**config.mk**
```make
export PLATFORM = ihp-sg13g2
export DESIGN_NAME = imem_boot_loader
export DESIGN_NICKNAME = d
export VERILOG_FILES = /design/src/rtl/boot_pkg.sv /design/src/rtl/word_assembler.sv /design/src/rtl/imem_boot_loader.sv
export SDC_FILE = /design/constraint.sdc
export NUM_CORES = 1
export LEC_CHECK = 0
export BUFFER_PORTS_ARGS = -buffer_cell sg13g2_buf_4
export CAP_MARGIN = 10
export CORE_MARGIN = 25
export CORE_UTILIZATION = 40
export CTS_BUF_LIST = sg13g2_buf_8
export CTS_CLUSTER_DIAMETER = 80
export DETAILED_ROUTE_END_ITERATION = 12
export GPL_ROUTABILITY_DRIVEN = 0
export PLACE_DENSITY = 0.67
export SYNTH_ARGS = -nofsm -noshare
export SYNTH_HDL_FRONTEND = slang
export SYNTH_SLANG_ARGS = --single-unit
```
**constraint.sdc**
```tcl
create_clock -name clk -period 2.1 [get_ports clk]
set_input_delay 0.105 -clock clk [delete_from_list [all_inputs] [get_ports clk]]
set_output_delay 0.105 -clock clk [all_outputs]
set_load 0.01 [all_outputs]
```
**src/rtl/boot_pkg.sv**
```systemverilog
// Shared loader state encoding and byte-stream framing constants.
// No logic; pure declarations.
package boot_pkg;

    typedef enum logic [2:0] {
        LEN,
        LOAD,
        CHECK,
        DONE,
        ERROR
    } boot_state_t;

    localparam int LEN_BYTES      = 4;
    localparam int BYTES_PER_WORD = 4;

endpackage

```
**src/rtl/word_assembler.sv**
```systemverilog
// Little-endian byte-to-word shifter for the length header and the payload.
// word_vld is combinational on the 4th accepted byte; stalls simply hold the partial word.
module word_assembler
    import boot_pkg::*;
(
    input  logic        clk,
    input  logic        rst,
    input  logic        clr,
    input  logic [7:0]  byte_dat,
    input  logic        byte_en,
    output logic [31:0] word_dat,
    output logic        word_vld
);

    logic [23:0] shreg;
    logic [1:0]  cnt;

    // The completed word is exposed in the cycle of its last byte so the
    // parent can register the imem write for the very next cycle.
    assign word_vld = byte_en && (cnt == 2'(BYTES_PER_WORD - 1));
    assign word_dat = {byte_dat, shreg};

    always_ff @(posedge clk or negedge rst) begin
        if (!rst) begin
            shreg <= '0;
            cnt   <= '0;
        end else if (clr) begin
            shreg <= '0;
            cnt   <= '0;
        end else if (byte_en) begin
            shreg <= {byte_dat, shreg[23:8]};
            cnt   <= cnt + 2'd1;
        end
    end

endmodule

```
**src/rtl/imem_boot_loader.sv**
```systemverilog
// Loads a length-prefixed, XOR-checksummed image into instruction memory and releases the core.
// Writes land one cycle after a word's 4th byte; ready drops only in DONE/ERROR.
module imem_boot_loader
    import boot_pkg::*;
#(
    parameter int ADDR_W = 10,
    parameter int XLEN   = 32
) (
    input  logic            clk,
    input  logic            rst,
    input  logic [7:0]      byte_data_i,
    input  logic            byte_valid_i,
    output logic            byte_ready_o,
    input  logic            reload_i,
    output logic            imem_we_o,
    output logic [31:0]     imem_addr_o,
    output logic [XLEN-1:0] imem_wdata_o,
    output logic            core_hold_o,
    output logic            done_o,
    output logic            error_o
);

    localparam logic [31:0] MAX_WORDS = 32'd1 << ADDR_W;

    boot_state_t     state;
    logic [ADDR_W:0] word_idx;
    logic [ADDR_W:0] word_cnt;
    logic [7:0]      csum;
    logic            accept;
    logic            asm_en;
    logic            reload_hit;
    logic [31:0]     word_dat;
    logic            word_vld;

    assign accept     = byte_valid_i && byte_ready_o;
    assign asm_en     = accept && (state == LEN || state == LOAD);
    assign reload_hit = reload_i && (state == DONE || state == ERROR);

    word_assembler u_asm (
        .clk      (clk),
        .rst      (rst),
        .clr      (reload_hit),
        .byte_dat (byte_data_i),
        .byte_en  (asm_en),
        .word_dat (word_dat),
        .word_vld (word_vld)
    );

    always_ff @(posedge clk or negedge rst) begin
        if (!rst) begin
            state        <= LEN;
            word_idx     <= '0;
            word_cnt     <= '0;
            csum         <= '0;
            byte_ready_o <= 1'b1;
            imem_we_o    <= 1'b0;
            imem_addr_o  <= '0;
            imem_wdata_o <= '0;
            core_hold_o  <= 1'b1;
            done_o       <= 1'b0;
            error_o      <= 1'b0;
        end else begin
            imem_we_o <= 1'b0;
            case (state)
                LEN: begin
                    if (word_vld) begin
                        word_cnt <= word_dat[ADDR_W:0];
                        if (word_dat > MAX_WORDS) begin
                            state        <= ERROR;
                            error_o      <= 1'b1;
                            byte_ready_o <= 1'b0;
                        end else if (word_dat == 32'd0) begin
                            state <= CHECK;
                        end else begin
                            state <= LOAD;
                        end
                    end
                end
                LOAD: begin
                    if (accept) begin
                        csum <= csum ^ byte_data_i;
                    end
                    if (word_vld) begin
                        imem_we_o    <= 1'b1;
                        imem_addr_o  <= 32'({word_idx, 2'b00});
                        imem_wdata_o <= XLEN'(word_dat);
                        word_idx     <= word_idx + 1'b1;
                        if (word_idx + 1'b1 == word_cnt) begin
                            state <= CHECK;
                        end
                    end
                end
                CHECK: begin
                    if (accept) begin
                        byte_ready_o <= 1'b0;
                        if (byte_data_i == csum) begin
                            state       <= DONE;
                            done_o      <= 1'b1;
                            core_hold_o <= 1'b0;
                        end else begin
                            state   <= ERROR;
                            error_o <= 1'b1;
                        end
                    end
                end
                DONE, ERROR: begin
                    if (reload_hit) begin
                        state        <= LEN;
                        word_idx     <= '0;
                        word_cnt     <= '0;
                        csum         <= '0;
                        byte_ready_o <= 1'b1;
                        core_hold_o  <= 1'b1;
                        done_o       <= 1'b0;
                        error_o      <= 1'b0;
                    end
                end
                default: begin
                    state <= ERROR;
                end
            endcase
        end
    end

endmodule

```
### Word level (Yosys, flattened, before mapping)

Cells that the tools add are included.
W data, S select, Z words.

* flip-flop bits (word level): 107
* input port bits: 12
* output and inout port bits: 69
* word-level logic and storage cells: 95

* add/subtract/negate cells: 2
* $lt $le $gt $ge: 1
* equal/unequal tests: 16
* muxes and demuxes: 40
* bitwise operators: 1
* reductions and logical operators: 22

Operators with widths (count)
* $mux W24: 2
* $pmux W11 S2: 2
* $mux W11: 3
* $gt A32 B11 Y1 const B: 1
* $logic_not A32 Y1: 1
* $mux W3: 7
* $mux W8: 2
* $pmux W8 S2: 1
* $mux W1: 15
* $pmux W3 S4: 1
* $add A11 B1 Y11 const B: 1
* $eq A11 B11 Y1: 1
* $ne A2 B2 Y1 const B: 5
* $reduce_and A5 Y1: 2
* $reduce_and A3 Y1: 3
* $eq A8 B8 Y1: 1
* $ne A2 B1 Y1 const B: 4
* $reduce_bool A2 Y1: 4
* $xor A8 B8 Y8: 1
* $eq A3 B2 Y1 const B: 2
* $mux W2: 3
* $pmux W1 S3: 2
* $reduce_and A6 Y1: 1
* $logic_and A1 B1 Y1: 4
* other kinds (11): 13

### Longest topological paths before layout

* depth after elaboration: 6
* depth in mapped cells: 10
* gate-level depth less buffers: 6

### Hierarchy

Synthesis repeated with hierarchy kept, for this count alone.

* cell total of the unflattened synthesis: 539
* area, all modules: 9962.3 µm²

By module, submodules not included
* imem_boot_loader: times used 1, cells each 417, area each 7538.3 µm², seq. area each 3968.1 µm²
* word_assembler: times used 1, cells each 122, area each 2424.0 µm², seq. area each 1273.7 µm²

### Least setup slack after synthesis

Ideal clock, no wire load.

* path type: register -> register
* from: register word_idx[3]
* to: register state[1]
* library setup time: 0.138 ns
* data arrival time: 1.345 ns
* required time: 1.962 ns
* setup slack: 0.617 ns
* cell stages (with the launch flop): 8
* buffers on the path: 1
* clock period less this slack: 1.483 ns
* path through: dfrbpq_1 -> buf_16 -> nand4_1 -> nor3_1 -> xnor2_1 -> or4_1 -> or4_1 -> a221oi_1

* cells in the longest elaborated chain, start to end: 4

Ends and longest elaborated chain
* start: declaration: line imem_boot_loader.sv:26 `logic [ADDR_W:0] word_idx;`
* start signal: assignment: line imem_boot_loader.sv:87 `word_idx <= word_idx + 1'b1;`
* $add A11 B1 Y11: line imem_boot_loader.sv:88 `if (word_idx + 1'b1 == word_cnt) begin`
* $eq A11 B11 Y1: line imem_boot_loader.sv:88
* $ne A2 B1 Y1 (no source line)
* $reduce_and A5 Y1 (no source line)
* end signal: assignment: line imem_boot_loader.sv:89 `state <= CHECK;`
* end signal: assignment: line imem_boot_loader.sv:97 `state <= DONE;`
* end signal: assignment: line imem_boot_loader.sv:101 `state <= ERROR;`
* end: declaration: line imem_boot_loader.sv:25 `boot_state_t state;`

Every way passes these cells.
A chain may end at the register's enable or synchronous reset.

### Worst setup path in the final report

* from: register word_idx[2]
* to: register state[1]

The elaborated chain is that of the path after synthesis.

==> flow_summary_export.csv <==
group,metric,value,unit
die,die-area,41900,um^2
setup_path,slowest_delay,0.32,ns
setup_path,crit_top_cell,"or4_1",
timing,hold_viol,0,
die,initial_core_util,41.0,%
finish,drive_above_1_share,12.6,%
timing,worst_pin_slew,0.369,ns
yosys,syn_inst,551,
global_route,grt_pass1_vias,4109,
outcome,violations,"fanout limit",
setup_path,rrSetupSlack,0.44,ns
setup_path,crit_buf_inv,0,
yosys,synth.area.top_cells,"dfrbpq_1 (55%), o21ai_1 (8.6%), mux2_1 (5.9%)",
die,rows,40,
finish,final_cells,644,
yosys,synth_area_per_cell,17.4,um^2
min_path,hold_start,"byte_data_i[4]",
setup_path,rr_worst_depth,6,
cts,clock_latency,0.23,ns
cts,cts_max_path_buffers,2,
finish,area_growth,12.9,%
global_route,grt_max_degree,17,
place,portBuffers,59,
drt,wl_per_cell,28.1,um
drt,vias,4045,
yosys,synth_area_leader_cell,"dfrbpq_1",
setup_path,reg2reg_from,"word_idx[2]",
timing,rsz0062_at_grt,"false",
die,chipWidth,205,um
global_route,antenna_found_initial,0,
cts,numCtsBuffers,17,
die,core-area,23300,um^2
yosys,ys_ff_latch,107,
drt,viasPerCell,6.28,
setup_path,critical-path-top-delay-family,"simple AND/OR/NAND/NOR gates",
yosys,synth_warnings,1,
die,ios,81,
place,dp.final_hpwl,14.4,mm
cts,cts.repair.resized,0,
drt,drtAntennaViolNets,0,
drt,drtIter0Drc,194,
setup_path,slowest_stage,"nor3_1",
cts,clk_pin_slew,0.04,ns
timing,setup_tns,0,ns
global_route,grt_pass1_wl,28.1,mm
timing,relSlewSlack,85.3,%
power_and_ir_drop,ir_drop,5.73,mV
drt,drc,0,
yosys,syn_area,9560,um^2
power_and_ir_drop,p_per_area,629,nW/um^2
global_route,grt_usage,5.84,%
timing,fin_skew,0.00638,ns
place,dp.cells,622,
yosys,ys_seq_area_share,54.8,%
timing,post-route-period-util,79.0,%
timing,maxSlewViolCount,0,
run,maxCapViolations,0,
outcome,status,"finished, violations left",
yosys,synth_cell_types,34,
min_path,min_path_cells,3,
global_route,grt.overflow.total,0,
timing,period_needed,1.66,ns
setup_path,cp_data_required_time,2.19,ns
cts,cts_setup_buffers,0,
min_path,hold_end,"csum[4]",
cts,clock-sinks,107,
timing,fmax,603,MHz
setup_path,crit_arrival,1.75,ns
cts,root_buffer,"buf_8",
yosys,yosysTopAreaCellShare,54.8,%
die,die_y,205,um
timing,drv_fanout,1,
setup_path,cp-end-kind,"flop",
setup_path,startpoint_type,"flop",
setup_path,worstSetupPathType,"flop to flop",
finish,fill_cells,1363,
power_and_ir_drop,power.leakage,845,nW
setup_path,path_cells,"nand4_1 > nor3_1 > xnor2_1 > or4_1 > or4_1 > a221oi_1",
setup_path,critPathMaxFanout,7,
timing,setup_violations,0,
cts,cts_hold_buf,0,
drt,dr.pass1.iters,4,
die,tapCellCount,0,
setup_path,worstReg2RegEnd,"state[1]",
min_path,hold_path.class,"input pin to flop",
cts,h-tree-depth,4,
drt,routed_wl,18.1,mm
finish,nets,653,
finish,diodes,0,
cts,tritoncts,"done",
metrics by stage:
step                      hold slack, ns  power (mW)  cell area, um^2  util (%)  worst slack (ns)
after global placement             0.275        5.71            10400      44.5             0.519
after global routing              0.0501        7.15            10800      46.3             0.277
final                             0.0646        6.79            10800      46.3             0.441
after detailed placement           0.281        5.76            10400      44.5             0.442
after floorplan                    0.202        5.07             9710         -             0.617
after CTS                         0.0509        6.84            10800      46.3             0.430
registers in the layout, summed over array words and instances, names as in the netlist:
| register | count |
|---|---|
| byte_ready_o | 1 |
| core_hold_o | 1 |
| csum | 8 |
| done_o | 1 |
| error_o | 1 |
| imem_addr_o | 11 |
| imem_wdata_o | 32 |
| imem_we_o | 1 |
| state | 3 |
| u_asm.cnt | 2 |
| u_asm.shreg | 24 |
| word_cnt | 11 |
| word_idx | 11 |
placed cells by master, fill, tap and decap left out, types with 5 or more instances in the layout:
cell      instances
xnor2_1           7
xor2_1           12
and2_1           18
buf_4            59
a21o_1            6
inv_1            38
tielo            21
nor2_1           32
dfrbpq_1        107
nor4_1            9
nor3_1            8
buf_1            50
nand4_1           6
buf_8            17
a221oi_1          5
nand2_1          50
nand2b_1         15
a21oi_1           8
mux2_1           31
nand3_1          34
o21ai_1          91
worst min-delay path, stage by stage:
cell,delay [ns]
buf_4,0.07
nand2b_1,0.04
o21ai_1,0.05
logic make-up (layout without fill, tap and decap cells):
| logic type | Yosys count | in the layout | synth area share, % |
|---|---|---|---|
| AND/OR/NAND/NOR | 187 | 187 | 17.0 |
| AO/OA/AOI/OAI | 113 | 113 | 11.3 |
| flip-flops | 107 | 107 | 54.8 |
| buffers and inverters | 92 | 165 | 7.82 |
| multiplexers | 32 | 32 | 6.09 |
| XOR/XNOR | 19 | 19 | 2.88 |
| other | 1 | 21 | 0.0759 |
worst max-delay path by stage:
stage / from / to / slack (ns) / cells after the start
after floorplan: word_idx[3] / state[1] / 0.62 / 7
after global placement: word_idx[2] / state[1] / 0.52 / 6
after detailed placement: word_idx[2] / state[1] / 0.44 / 6
after CTS: word_idx[2] / state[1] / 0.43 / 6
after global routing: word_idx[2] / state[1] / 0.28 / 6
final: word_idx[2] / state[1] / 0.44 / 6
layer usage:
metal	up-vias	GRT usage, %	wire length [um]
Metal2	1854	14.7	9880
Metal1	2096	-	-
Metal3	95	9.19	7790
Metal4	0	0	414
Metal5	-	0	0
cell usage after synthesis:
library cell    n
mux2_2          1
xnor2_1         7
mux2_1         31
a22oi_1         3
inv_1          33
a21o_1          6
buf_8           3
and4_1          1
nor2_1         32
nor4_1          9
or3_1           2
xor2_1         12
nand4_1         6
buf_4           3
a221oi_1        5
buf_16          1
buf_1          35
or2_1           2
tielo           1
nand2b_1       15
nor3_1          8
nand3_1        34
and2_1         18
a21oi_1         8
nand3b_1        1
or4_1           2
nor4_2          1
and3_1          2
dfrbpq_1      107
nand2_1        50
nor2b_1         2
buf_2          17
o21ai_1        91
nor2_2          2
area by class of cell:
type,instances,area (um^2),area share [%]
flip-flops and latches,107,5240,48.6
multi-input cells,351,3560,33.0
repair buffers,110,1230,11.4
clock buffers,17,401,3.71
inverters,33,180,1.66
tie cells,21,152,1.41
clock inverters,5,27.2,0.252
where the power goes:
| part | internal [mW] | total, mW | switching [mW] |
|---|---|---|---|
| registers | 3.67 | 3.99 | 0.324 |
| logic | 0.838 | 1.73 | 0.892 |
| clock network | 0.597 | 1.07 | 0.471 |
Power figures use the tool's default switching activity.
